--- src/rtl/fsm_6s2i_seq_driver.sv ---
// Walks a 6-state/2-input Moore FSM to a requested state along the shortest in_ path, shadowing its state.
// Latency: k+1 cycles from acceptance to done_val for a k-step path; error targets (6,7) complete in 1 cycle.
// Backpressure: req_rdy only in IDLE; optional FSM_6S2I_SEQ_DRIVER_CHECK_EN adds dut_state/mismatch.
module fsm_6s2i_seq_driver #(
  parameter logic [1:0] IDLE_IN = 2'b10,
  parameter int         STEP_W  = 3
) (
  input  logic              clk,
  input  logic              reset_n,
  input  logic              req_val,
  output logic              req_rdy,
  input  logic [2:0]        req_target,
  output logic [1:0]        in_,
  output logic [2:0]        exp_state,
  output logic [1:0]        exp_out,
  output logic              done_val,
  output logic              done_err,
`ifdef FSM_6S2I_SEQ_DRIVER_CHECK_EN
  output logic [STEP_W-1:0] done_steps,
  input  logic [2:0]        dut_state,
  output logic              mismatch
`else
  output logic [STEP_W-1:0] done_steps
`endif
);

  localparam logic [2:0] ST_A = 3'd0;
  localparam logic [2:0] ST_B = 3'd1;
  localparam logic [2:0] ST_C = 3'd2;
  localparam logic [2:0] ST_D = 3'd3;
  localparam logic [2:0] ST_E = 3'd4;
  localparam logic [2:0] ST_F = 3'd5;

  typedef enum logic {IDLE, DRIVE} drv_t;

  drv_t              drv_q, drv_d;
  logic [2:0]        target_q;
  logic [2:0]        shadow_q;
  logic [STEP_W-1:0] count_q;
  logic              count_clr;
  logic              count_inc;

  // Row packed as next state for in_ = 11,10,01,00 (MSB first).
  function automatic logic [2:0] fsm_next(input logic [2:0] s, input logic [1:0] i);
    logic [11:0] row;
    case (s)
      ST_A:    row = {ST_E, ST_A, ST_B, ST_A};
      ST_B:    row = {ST_E, ST_A, ST_B, ST_C};
      ST_C:    row = {ST_E, ST_A, ST_D, ST_A};
      ST_D:    row = {ST_E, ST_A, ST_B, ST_C};
      ST_E:    row = {ST_E, ST_A, ST_F, ST_F};
      default: row = {ST_A, ST_A, ST_A, ST_A};
    endcase
    case (i)
      2'b00:   fsm_next = row[2:0];
      2'b01:   fsm_next = row[5:3];
      2'b10:   fsm_next = row[8:6];
      default: fsm_next = row[11:9];
    endcase
  endfunction

  // Row packed as first hop toward target F,E,D,C,B,A; the diagonal entry is never used.
  function automatic logic [1:0] hop(input logic [2:0] s, input logic [2:0] t);
    logic [11:0] row;
    case (s)
      ST_A:    row = {2'b11, 2'b11, 2'b01, 2'b01, 2'b01, IDLE_IN};
      ST_B:    row = {2'b11, 2'b11, 2'b00, 2'b00, IDLE_IN, 2'b10};
      ST_C:    row = {2'b11, 2'b11, 2'b01, IDLE_IN, 2'b00, 2'b00};
      ST_D:    row = {2'b11, 2'b11, IDLE_IN, 2'b00, 2'b01, 2'b10};
      ST_E:    row = {2'b00, IDLE_IN, 2'b10, 2'b10, 2'b10, 2'b10};
      default: row = {IDLE_IN, 2'b00, 2'b00, 2'b00, 2'b00, 2'b00};
    endcase
    case (t)
      ST_A:    hop = row[1:0];
      ST_B:    hop = row[3:2];
      ST_C:    hop = row[5:4];
      ST_D:    hop = row[7:6];
      ST_E:    hop = row[9:8];
      default: hop = row[11:10];
    endcase
  endfunction

  always_comb begin
    drv_d      = drv_q;
    req_rdy    = 1'b0;
    in_        = IDLE_IN;
    done_val   = 1'b0;
    done_err   = 1'b0;
    done_steps = '0;
    count_clr  = 1'b0;
    count_inc  = 1'b0;
    case (drv_q)
      IDLE: begin
        req_rdy = 1'b1;
        if (req_val) begin
          drv_d     = DRIVE;
          count_clr = 1'b1;
        end
      end
      DRIVE: begin
        if (target_q > ST_F) begin
          done_val   = 1'b1;
          done_err   = 1'b1;
          done_steps = count_q;
          drv_d      = IDLE;
        end else if (shadow_q == target_q) begin
          done_val   = 1'b1;
          done_steps = count_q;
          drv_d      = IDLE;
        end else begin
          in_       = hop(shadow_q, target_q);
          count_inc = 1'b1;
        end
      end
      default: drv_d = IDLE;
    endcase
  end

  // Shadow advances every edge, so an idle edge always lands it in A before a walk starts.
  always_ff @(posedge clk or negedge reset_n) begin
    if (!reset_n) begin
      drv_q    <= IDLE;
      target_q <= ST_A;
      shadow_q <= ST_A;
      count_q  <= '0;
    end else begin
      drv_q    <= drv_d;
      shadow_q <= fsm_next(shadow_q, in_);
      if (count_clr) begin
        count_q  <= '0;
        target_q <= req_target;
      end else if (count_inc) begin
        count_q <= count_q + STEP_W'(1);
      end
    end
  end

  assign exp_state = shadow_q;

  always_comb begin
    case (shadow_q)
      ST_D:       exp_out = 2'b01;
      ST_E, ST_F: exp_out = 2'b10;
      default:    exp_out = 2'b00;
    endcase
  end

`ifdef FSM_6S2I_SEQ_DRIVER_CHECK_EN
  always_ff @(posedge clk or negedge reset_n) begin
    if (!reset_n) begin
      mismatch <= 1'b0;
    end else if (dut_state != shadow_q) begin
      mismatch <= 1'b1;
    end
  end
`endif

endmodule

--- config.mk ---
export PLATFORM = ihp-sg13g2
export DESIGN_NAME = fsm_6s2i_seq_driver
export DESIGN_NICKNAME = d
export VERILOG_FILES = /design/src/rtl/fsm_6s2i_seq_driver.sv
export SDC_FILE = /design/constraint.sdc
export NUM_CORES = 1
export LEC_CHECK = 0
export ABC_AREA = 1
export BUFFER_PORTS_ARGS = -buffer_cell sg13g2_buf_2
export CAP_MARGIN = 0
export CORE_AREA = 35 35 98 101
export DETAILED_ROUTE_END_ITERATION = 6
export DIE_AREA = 0 0 133 136
export HOLD_SLACK_MARGIN = 0.05
export PLACE_DENSITY_LB_ADDON = 0.08
export SKIP_LAST_GASP = 1
export SYNTH_ARGS = -nofsm -noshare
export SYNTH_HDL_FRONTEND = slang
export SYNTH_SLANG_ARGS = --single-unit
--- constraint.sdc ---
create_clock -name clk -period 1.9 [get_ports clk]
set_input_delay 0.095 -clock clk [delete_from_list [all_inputs] [get_ports clk]]
set_output_delay 0.095 -clock clk [all_outputs]
set_load 0.01 [all_outputs]
## After elaboration in Yosys (flattened, before gate mapping)

Index checks and enable logic that the tools add are counted.

| word-level totals | value |
|---|---|
| flip-flop bits (word level) | 10 |
| bits of input ports | 6 |
| output and inout bits | 13 |
| logic and storage cells | 50 |

| operators by class | value |
|---|---|
| add/subtract/negate cells | 1 |
| $lt $le $gt $ge | 1 |
| equal/unequal tests | 12 |
| muxes and demuxes | 25 |
| bitwise operators | 1 |
| reduce and logical (&&, ||, !) cells | 6 |

Operators by type and width:

| kind | count |
|---|---|
| 12-bit case mux with 5 select lines | 1 |
| 12-bit case mux with 4 select lines | 1 |
| 3-bit 2-to-1 mux | 5 |
| 3-bit by 2-bit == test with 1-bit output, second input constant | 4 |
| 1-bit 2-to-1 mux | 11 |
| 2-bit case mux with 5 select lines | 1 |
| 3-bit == test, second input constant | 3 |
| 3-bit case mux with 3 select lines | 1 |
| 3-bit by 1-bit == test with 1-bit output, second input constant | 2 |
| 3-bit logical NOT | 2 |
| 2-bit 2-to-1 mux | 3 |
| 2-bit case mux with 2 select lines | 1 |
| 2-bit OR reduction | 2 |
| 3-bit by 1-bit adder with 3-bit output, second input constant | 1 |
| 3-bit == test | 1 |
| 3-bit > comparator, second input constant | 1 |
| 2-bit by 1-bit == test with 1-bit output, second input constant | 1 |
| 2-bit == test, second input constant | 1 |
| 2-bit logical NOT | 1 |
| 1-bit case mux with 2 select lines | 1 |
| 2-bit nonzero test | 1 |
| 1-bit inverter | 1 |

## Logic depth before layout (Yosys ltp)

Gate-level depths: netlist of run 1.

| logic depth | value |
|---|---|
| word-level depth | 8 |
| gate-level depth with buffers | 10 |
| depth with buffers taken out | 10 |

## Worst setup path before layout of run 1

No wires, ideal clock.

| timing path | value |
|---|---|
| path type | reg-to-reg |
| start point | reg shadow_q[2], in the netlist exp_state[2] |
| end point | reg shadow_q[2], in the netlist exp_state[2] |
| setup time | 0.119 ns |
| arrival time | 0.794 ns |
| required time | 1.781 ns |
| path slack | 0.987 ns |
| cell stages (with the launch flop) | 9 |
| buffers on the path | 0 |
| clock period less this slack | 0.913 ns |
| cells stage by stage | dfrbpq_1 -> inv_4 -> nor2_2 -> nand2_2 -> a21oi_2 -> nor2b_2 -> inv_2 -> nand2_2 -> nand2_2 |

| between the ends | value |
|---|---|
| word-level cells in the longest chain between the ends | 8 |
| elaborated cells on any way between the ends | 17 |
| classes of those cells | eq/ne (7); mux (7); reduce/logical (3) |

Ends and longest elaborated chain:

| element | line | text |
|---|---|---|
| from (decl) | 38 | `logic [2:0] shadow_q;` |
| from (signal assigned) | 128 | `shadow_q <= fsm_next(shadow_q, in_);` |
| 3-bit == test, or another cell as far along | 65 | `case (s)` |
| 12-bit case mux with 5 select lines | 65 |  |
| 2-bit case mux with 5 select lines | 73 | `case (t)` |
| 2-bit 2-to-1 mux * | 106 | `end else if (shadow_q == target_q) begin` |
| 2-bit 2-to-1 mux * | 101 | `if (target_q > ST_F) begin` |
| 2-bit 2-to-1 mux * | 92 | `case (drv_q)` |
| via in_[1] | 13 | `output logic [1:0] in_,` |
| 2-bit == test, or another cell as far along | 54 | `case (i)` |
| 3-bit case mux with 3 select lines * | 54 |  |

The timed path passes the listed nets; every way through them passes the cells marked *.
A chain may end at the register's enable or synchronous reset.

## Worst setup path after layout of run 1

| timing path | value |
|---|---|
| start point | reg shadow_q[0], in the netlist exp_state[0] |
| end point | out done_steps[0] |

| between the ends | value |
|---|---|
| word-level cells in the longest chain between the ends | 4 |

Ends and longest elaborated chain:

| element | line | text |
|---|---|---|
| 3-bit == test | 106 |  |
| 3-bit 2-to-1 mux | 106 |  |
| 3-bit 2-to-1 mux | 101 |  |
| 3-bit 2-to-1 mux | 92 |  |
| to (decl) | 23 | `output logic [STEP_W-1:0] done_steps` |

Every way passes these cells.

==> impl_results.rst, run 1 <==
.. list-table::
   :header-rows: 1

   * - Metric
     - Value
   * - Detailed placer's ending HPWL
     - 2273 um
   * - Instance area after placement
     - 0.001383 mm^2
   * - Number of logic stages on the critical path including buffering
     - 8
   * - Htree depth
     - 1
   * - DR WL/cell
     - 23.87 um
   * - Port-buffer cells
     - 18
   * - Max-fanout violation count
     - 0
   * - Launching element type of the critical path
     - flip-flop
   * - Die W
     - 133 um
   * - Initial DRC count
     - 16
   * - First-pass GRT wire length
     - 4212 um
   * - Reported max-cap violation count
     - 0
   * - Via count of the first global-routing pass
     - 643
   * - Fin. max-slew vios
     - 0
   * - Num tapcells
     - 0
   * - Core box area
     - 0.003803 mm^2
   * - Max VDD drop
     - 4066 uV
   * - Root buffer cell
     - sg13g2_buf_2
   * - Clock-pin slew on the worst setup and hold paths
     - 0.06 ns
   * - Syn_nets
     - 96
   * - Post-cts hold buffer count
     - 0
   * - Initial cell density of the core
     - 31.68%
   * - Final net count
     - 121
   * - Largest net degree at the start of global routing
     - 8
   * - Post-synthesis average cell area
     - 13.39 um^2
   * - Final setup vio count
     - 0
   * - Portion of the clock cycle consumed by the worst path in the final layout
     - 63.17%
   * - Final routed wirelength across all metal layers
     - 2697 um
   * - End point of the critical path
     - done_steps[0]
   * - Setup repair after global routing missed its margin
     - no
   * - Slowest cell on the critical path
     - sg13g2_dfrbpq_1
   * - Final hold violations
     - 0
   * - Worst rel slew slack
     - 91.64%
   * - Post-route antenna net violation count
     - 0
   * - Setup fix buffers added after clock tree synthesis
     - 0
   * - Max Freq
     - 833.2 MHz
   * - Run status
     - finished, final reports clean
   * - Type of destination of the critical path
     - output pin
   * - Area of the mapped netlist
     - 0.001205 mm^2
   * - Num Clock Sinks
     - 10
   * - Clock latency reported for the late side of the worst-skew pair
     - 0.16 ns
   * - Buffers & Inverters on Critical Path
     - 2
   * - TritonCTS Buffers
     - 3
   * - Site Rows
     - 16
   * - Remaining routing DRC violations
     - 0
   * - Die Footprint
     - 0.01809 mm^2
   * - Count of different cell masters after synthesis
     - 22
   * - Flip-flop and latch count after synthesis
     - 10
   * - Hold crit path type
     - in -> reg
   * - Most frequent cell on the critical path
     - sg13g2_nand2_1
   * - Total Routing Usage GR
     - 2.181%
   * - Power density normalized to cell area
     - 720.4 mW/mm^2
   * - Crit path launch
     - exp_state[0]$_DFF_PN0_
   * - Ordered cell list for the critical path
     - inv_1 > nand2_1 > nand2_1 > nand3b_1 > o21ai_1 > nand2_2 > nor2_1 > buf_2
   * - Placer congestion estimate
     - 0.4932
   * - R2R cell count
     - 7
   * - Min Tclk post-route
     - 1.200 ns
   * - Worst reg2reg setup slack
     - 0.92 ns
   * - Sequential area share after synthesis
     - 40.66%
   * - RR Endpoint
     - exp_state[1]$_DFF_PN0_
   * - Design area
     - 0.001410 mm^2
   * - Required time at the worst-slack endpoint
     - 1.80 ns
   * - CTS tree
     - built
   * - Worst slew pin tran
     - 0.2095 ns
   * - Leakage
     - 0.1537 uW
   * - Average vias per placed instance
     - 5.381
   * - Reg2Reg Launch Point
     - exp_state[2]$_DFF_PN0_
   * - Cells after synthesis
     - 90
   * - I/O Pins
     - 19
   * - Slowest stage delay, CP
     - 0.25 ns
   * - Height of the chip
     - 136 um
   * - Overflow after GRT
     - 0
   * - Overall via count from detail_route
     - 608
   * - Kind of cell with the highest combined delay on the critical path
     - simple AND/OR/NAND/NOR gates
   * - Largest clock skew in the final design
     - 0.0005475 ns
   * - Buffer levels on the longest clock path
     - 2
   * - Length of the first detailed-routing pass in iterations
     - 4
   * - Critical Path Fanout Max
     - 4
   * - Worst EP arrival
     - 1.11 ns
   * - Critical setup path kind
     - reg -> out
   * - Number of warning messages in the yosys log
     - 1
   * - Synthesis-to-layout area growth
     - 17.02%
   * - Share of final-layout standard cells stronger than drive strength 1
     - 37.17%
   * - # resized after CTS
     - 0
   * - Number of antenna cells inserted
     - 0
   * - Final-layout setup total negative slack
     - 0 ns
   * - Antenna violations before repair
     - 0
[worst register-to-register path, delay by kind of cell, from the launching register on]
family,cells,stage delay (ns)
flops,1,0.27
simple gates,5,0.47
buf+inv,1,0.06
compound gates,1,0.08
[layout make-up]
cell class	count	area, um^2
Fill cell	265	2393
Sequential cell	10	489.9
Multi-Input combinational cell	67	615.1
Timing Repair Buffer	20	177.8
Clock buffer	3	27.22
Inverter	13	99.79
[placed cells by master, fill, tap and decap left out]
cell type,Yosys,layout
sg13g2_and2_1,1,1
sg13g2_nand3b_1,1,1
sg13g2_nand3_1,4,4
sg13g2_nand2b_1,2,2
sg13g2_xnor2_1,2,2
sg13g2_nand2_1,14,14
sg13g2_nor2_2,3,3
sg13g2_nand2b_2,1,1
sg13g2_a21oi_1,6,6
sg13g2_inv_8,1,1
sg13g2_nor2b_1,2,2
sg13g2_o21ai_1,5,5
sg13g2_nand2_2,8,8
sg13g2_inv_4,2,2
sg13g2_inv_2,3,3
sg13g2_buf_2,0,21
sg13g2_nor2_1,13,13
sg13g2_dfrbpq_1,10,10
sg13g2_nor3_1,1,1
sg13g2_a21oi_2,2,2
sg13g2_inv_1,7,7
sg13g2_buf_1,0,2
sg13g2_a22oi_1,1,1
sg13g2_nor2b_2,1,1
[cell usage after synthesis, drive strengths merged]
| cell type | n | area [um^2] |
|---|---|---|
| nand2b | 3 | 32.66 |
| inv | 13 | 99.79 |
| nor2 | 16 | 127.0 |
| nor2b | 3 | 30.84 |
| o21ai | 5 | 45.36 |
| nand3 | 4 | 36.29 |
| a21oi | 8 | 83.46 |
| xnor2 | 2 | 29.03 |
| and2 | 1 | 9.072 |
| a22oi | 1 | 10.85 |
| nand3b | 1 | 12.70 |
| nand2 | 22 | 188.7 |
| dfrbpq | 10 | 489.9 |
| nor3 | 1 | 9.072 |
[registers in the layout, indices dropped and copies added (netlist names)]
name	flops
exp_state	3
target_q	3
count_q	3
drv_q	1
[how the worst min path moves through the flow]
stage / from / to / cells after the start
after detailed placement: req_target[1] / target_q[1]$_DFFE_PN0P_ / 3
final: req_target[1] / target_q[1]$_DFFE_PN0P_ / 3
after floorplan: reset_n / count_q[0]$_DFFE_PN0P_ / 0
after CTS: req_target[1] / target_q[1]$_DFFE_PN0P_ / 3
after global placement: req_target[1] / target_q[1]$_DFFE_PN0P_ / 3
after global routing: req_target[1] / target_q[1]$_DFFE_PN0P_ / 3
[per-layer routing]
metal | track usage, % | wire [um] | vias to the layer above
Metal5 | 0 | 0 | -
Metal4 | 0 | 39 | 0
Metal3 | 3.518 | 1224 | 8
Metal2 | 5.426 | 1433 | 262
Metal1 | - | - | 338
[per-stage QoR]
stage	std cells	setup WS (ns)	power [uW]	util, %	hold WS (ns)
floorplan	90	0.9867	792.4	-	0.1920
global placement	110	0.8880	962.1	36.36	0.2704
detailed placement	110	0.8787	958.3	36.36	0.2775
CTS	113	0.6761	1035	37.07	0.1048
global route	113	0.5668	1100	37.07	0.1053
finish	113	0.6998	1016	37.07	0.1092
[cells by family (layout without fill, tap and decap cells)]
kind of cell / Yosys count / in the layout / synth area share [%]
simple gates: 51 / 51 / 37.05
buf+inv: 13 / 36 / 8.283
xor+xnor: 2 / 2 / 2.410
compound gates: 14 / 14 / 11.59
flops: 10 / 10 / 40.66
[power by group]
part / internal, uW / switching (uW)
clock network: 31.5 / 44.7
logic: 197 / 286
registers: 398 / 58.6
(Power assumes the default switching activity.)
==> inputs of run 2 (changes only) <==
Settings changed: ABC_AREA 1 to 0.
Clock period 1.9 ns to 1.23 ns, I/O delays scaled along.
==> run 2 against run 1 <==
Effect of this change: clock skew up 0.0048 ns; synthesized cell count is 4.4% higher; combinational power grew 87%; largest cell class unchanged.
==> impl_results.rst, run 2 <==
.. list-table::
   :header-rows: 1

   * - Metric
     - Value
   * - Run status
     - finished, final reports clean (unchanged)
   * - Top library cells by usage in the layout, fill and taps aside
     - sg13g2_buf_2 (24), sg13g2_inv_1 (10), sg13g2_dfrbpq_1 (9) (was sg13g2_buf_2 (21), sg13g2_nand2_1 (14), sg13g2_nor2_1 (13), sg13g2_dfrbpq_1 (10), sg13g2_nand2_2 (8))
   * - Post-route antenna net violation count
     - 0 (unchanged)
   * - Worst EP arrival
     - 1.08 ns (was 1.11 ns)
   * - Worst rel slew slack
     - 92.22% (was 91.64%)
   * - CTS tree
     - built (unchanged)
   * - Count of different cell masters after synthesis
     - 24 (was 22)
   * - Placer congestion estimate
     - 0.4717 (was 0.4932)
   * - Fraction of synthesized cell area taken by the top area cell type
     - 36.79% (was 40.66%)
   * - Largest net degree at the start of global routing
     - 9 (was 8)
   * - Max-fanout violation count
     - 0 (unchanged)
   * - Setup repair after global routing missed its margin
     - no (unchanged)
   * - Synthesis-to-layout area growth
     - 17.30% (was 17.02%)
   * - Final net count
     - 130 (was 121)
   * - Worst slew pin tran
     - 0.1952 ns (was 0.2095 ns)
   * - Flip-flop cell with the highest count after synthesis
     - sg13g2_dfrbpq_1 (unchanged)
   * - Most common cell after layout, fill and taps aside
     - sg13g2_buf_2 (unchanged)
   * - Syn_nets
     - 100 (was 96)
   * - Initial cell density of the core
     - 35.02% (was 31.68%)
   * - R2R cell count
     - 4 (was 7)
   * - Final setup vio count
     - 0 (unchanged)
   * - Buffer levels on the longest clock path
     - 2 (unchanged)
   * - Clock-pin slew on the worst setup and hold paths
     - 0.06 ns (about the same)
   * - Worst reg2reg setup slack
     - 0.23 ns (was 0.92 ns)
   * - Fin. max-slew vios
     - 0 (unchanged)
   * - Root buffer cell
     - sg13g2_buf_2 (unchanged)
   * - Critical setup path kind
     - reg -> out (unchanged)
   * - Overflow after GRT
     - 0 (unchanged)
   * - Num tapcells
     - 0 (unchanged)
   * - Num Clock Sinks
     - 10 (unchanged)
   * - Worst Hold Depth
     - 2 (was 3)
   * - TritonCTS Buffers
     - 3 (unchanged)
   * - Portion of the clock cycle consumed by the worst path in the final layout
     - 92.74%
   * - Sequential area share after synthesis
     - 36.79% (was 40.66%)
   * - Number of antenna cells inserted
     - 0 (unchanged)
   * - Design area
     - 0.001562 mm^2 (was 0.001410 mm^2)
   * - Top post-synthesis cells by count
     - sg13g2_dfrbpq_1 (10), sg13g2_inv_1 (10) (was sg13g2_nand2_1 (14), sg13g2_nor2_1 (13), sg13g2_dfrbpq_1 (10))
   * - Flip-flop and latch count after synthesis
     - 10 (unchanged)
   * - Required time at the worst-slack endpoint
     - 1.17 ns (was 1.80 ns)
   * - Remaining routing DRC violations
     - 0 (unchanged)
   * - Hold crit path type
     - in -> reg (unchanged)
   * - Via count of the first global-routing pass
     - 689 (was 643)
   * - Final hold violations
     - 0 (unchanged)
   * - Leakage
     - 0.1418 uW (was 0.1537 uW)
   * - Cells after synthesis
     - 94 (was 90)
   * - Die Footprint
     - 0.01809 mm^2 (unchanged)
   * - Final-layout setup total negative slack
     - 0 ns (unchanged)
   * - Number of warning messages in the yosys log
     - 1 (unchanged)
   * - Max VDD drop
     - 5428 uV (was 4066 uV)
   * - Height of the chip
     - 136 um (unchanged)
   * - Site Rows
     - 16 (unchanged)
   * - Setup fix buffers added after clock tree synthesis
     - 0 (unchanged)
   * - Average vias per placed instance
     - 5.869 (was 5.381)
   * - Share of final-layout standard cells stronger than drive strength 1
     - 24.59% (was 37.17%)
   * - Largest clock skew in the final design
     - 0.005348 ns (was 0.0005475 ns)
   * - Min Tclk post-route
     - 1.141 ns
   * - Design Power
     - 1709 uW (was 1016 uW)
   * - Reported max-cap violation count
     - 0 (unchanged)
   * - Overall via count from detail_route
     - 716 (was 608)
   * - Total Routing Usage GR
     - 2.258% (was 2.181%)
   * - Port-buffer cells
     - 18 (unchanged)
   * - DR WL/cell
     - 24.75 um (was 23.87 um)
   * - Instance area after placement
     - 0.001482 mm^2 (was 0.001383 mm^2)
   * - Htree depth
     - 1 (unchanged)
   * - Initial DRC count
     - 23 (was 16)
   * - Post-layout instance count excluding filler cells
     - 122 (was 113)
   * - Die W
     - 133 um (unchanged)
   * - Length of the first detailed-routing pass in iterations
     - 4 (unchanged)
   * - Post-synthesis average cell area
     - 14.17 um^2 (was 13.39 um^2)
   * - Max Freq
     - 876.6 MHz
   * - Total placed cells including tap cells
     - 117 (was 110)
   * - Post-synth top area cell
     - sg13g2_dfrbpq_1 (unchanged)
   * - Clock latency reported for the late side of the worst-skew pair
     - 0.16 ns (about the same)
   * - Core box area
     - 0.003803 mm^2 (unchanged)
   * - I/O Pins
     - 19 (unchanged)
   * - Area of the mapped netlist
     - 0.001332 mm^2 (was 0.001205 mm^2)
   * - Critical Path Fanout Max
     - 8 (was 4)
   * - First-pass GRT wire length
     - 4413 um (was 4212 um)
   * - Type of destination of the critical path
     - output pin (unchanged)
   * - Ranking of synthesized cells by area
     - sg13g2_dfrbpq_1 (37%), sg13g2_buf_8 (5.3%), sg13g2_a21oi_1 (4.8%), sg13g2_and2_1 (4.8%), sg13g2_nor2b_1 (4.8%) (was sg13g2_dfrbpq_1 (41%), sg13g2_nand2_1 (8.4%), sg13g2_nor2_1 (7.8%), sg13g2_nand2_2 (7.2%), sg13g2_a21oi_1 (4.5%))
   * - Launching element type of the critical path
     - flip-flop (unchanged)
   * - Detailed placer's ending HPWL
     - 2511 um (was 2273 um)
   * - Power density normalized to cell area
     - 1094 mW/mm^2 (was 720.4 mW/mm^2)
   * - Antenna violations before repair
     - 0 (unchanged)
   * - Final routed wirelength across all metal layers
     - 3020 um (was 2697 um)
-- run 2: cell count changes after synthesis, moves of 4 or more --
cell / before / now
sg13g2_nand2_2: 8 / 0
sg13g2_nor2b_1: 2 / 7
sg13g2_nor2_1: 13 / 7
sg13g2_nand2_1: 14 / 7
sg13g2_and2_1: 1 / 7
sg13g2_nand3_1: 4 / 0
-- run 2: cells by family after synthesis --
logic type | after synthesis | share of synthesized area, %
xor gates and xnor gates | 2 | 2.180
buffers and inverters | 14 | 10.08
DFF | 10 | 36.79
AOI/OAI and AO/OA | 19 | 14.44
and+or+nand+nor | 46 | 32.43
muxes | 3 | 4.087
-- run 2: timing repair --
| action | CTS | global route |
|---|---|---|
| hold endpoints to repair | 2 | 0 |
| setup endpoints to repair | 0 | 5 |
| hold buffers | 2 | 0 |
| resized for setup | 0 | 7 |
-- run 2: area by class of cell --
cell class | count | area [um^2]
multi-input cells | 70 | 714.9
inverters | 10 | 54.43
flip-flops and latches | 10 | 491.7
fillers | 265 | 2241
clock buffers | 3 | 27.22
repair buffers | 29 | 274.0
-- run 2: through the flow --
stage / worst slack, ns / hold WS [ns] / util [%]
2_1_floorplan: 0.3087 / 0.1571 / -
3_3_place_gp: 0.2161 / 0.2229 / 38.98
3_5_place_dp: 0.2088 / 0.2254 / 38.98
4_1_cts: 0.03690 / 0.08095 / 40.55
5_1_grt: 0.007293 / 0.07045 / 41.08
6_report: 0.08925 / 0.08750 / 41.08
-- run 2: per-layer routing --
| layer | wire length, um | global-route usage (%) |
|---|---|---|
| Metal5 | 0 | 0 |
| Metal4 | 30 | 0 |
| Metal2 | 1498 | 4.767 |
| Metal3 | 1491 | 4.299 |
-- run 2: path summary, 6_finish.rpt --
kind | from | end
worst max register to register | target_q[0]$_DFFE_PN0P_ | count_q[2]$_DFFE_PN0P_
worst min-delay path | req_target[1] | target_q[1]$_DFFE_PN0P_
worst min register to register | target_q[1]$_DFFE_PN0P_ | exp_state[2]$_DFF_PN0_
min in group asynchronous | reset_n | target_q[0]$_DFFE_PN0P_
worst max-delay path | target_q[1]$_DFFE_PN0P_ | in_[1]
max in group asynchronous | reset_n | count_q[2]$_DFFE_PN0P_
-- run 2: power by group --
part           total [uW]  switching, uW  internal (uW)
clock network         113           64.2           48.5
registers             693           71.6            621
logic                 904            487            417
total                1710            623           1090
-- run 2: worst max-delay path: stages, from the launching register on --
cell	delay, ns
sg13g2_dfrbpq_1	0.25
sg13g2_buf_4	0.15
sg13g2_nor2_2	0.06
sg13g2_a22oi_1	0.12
sg13g2_a21oi_1	0.10
sg13g2_or3_1	0.16
sg13g2_buf_2	0.09
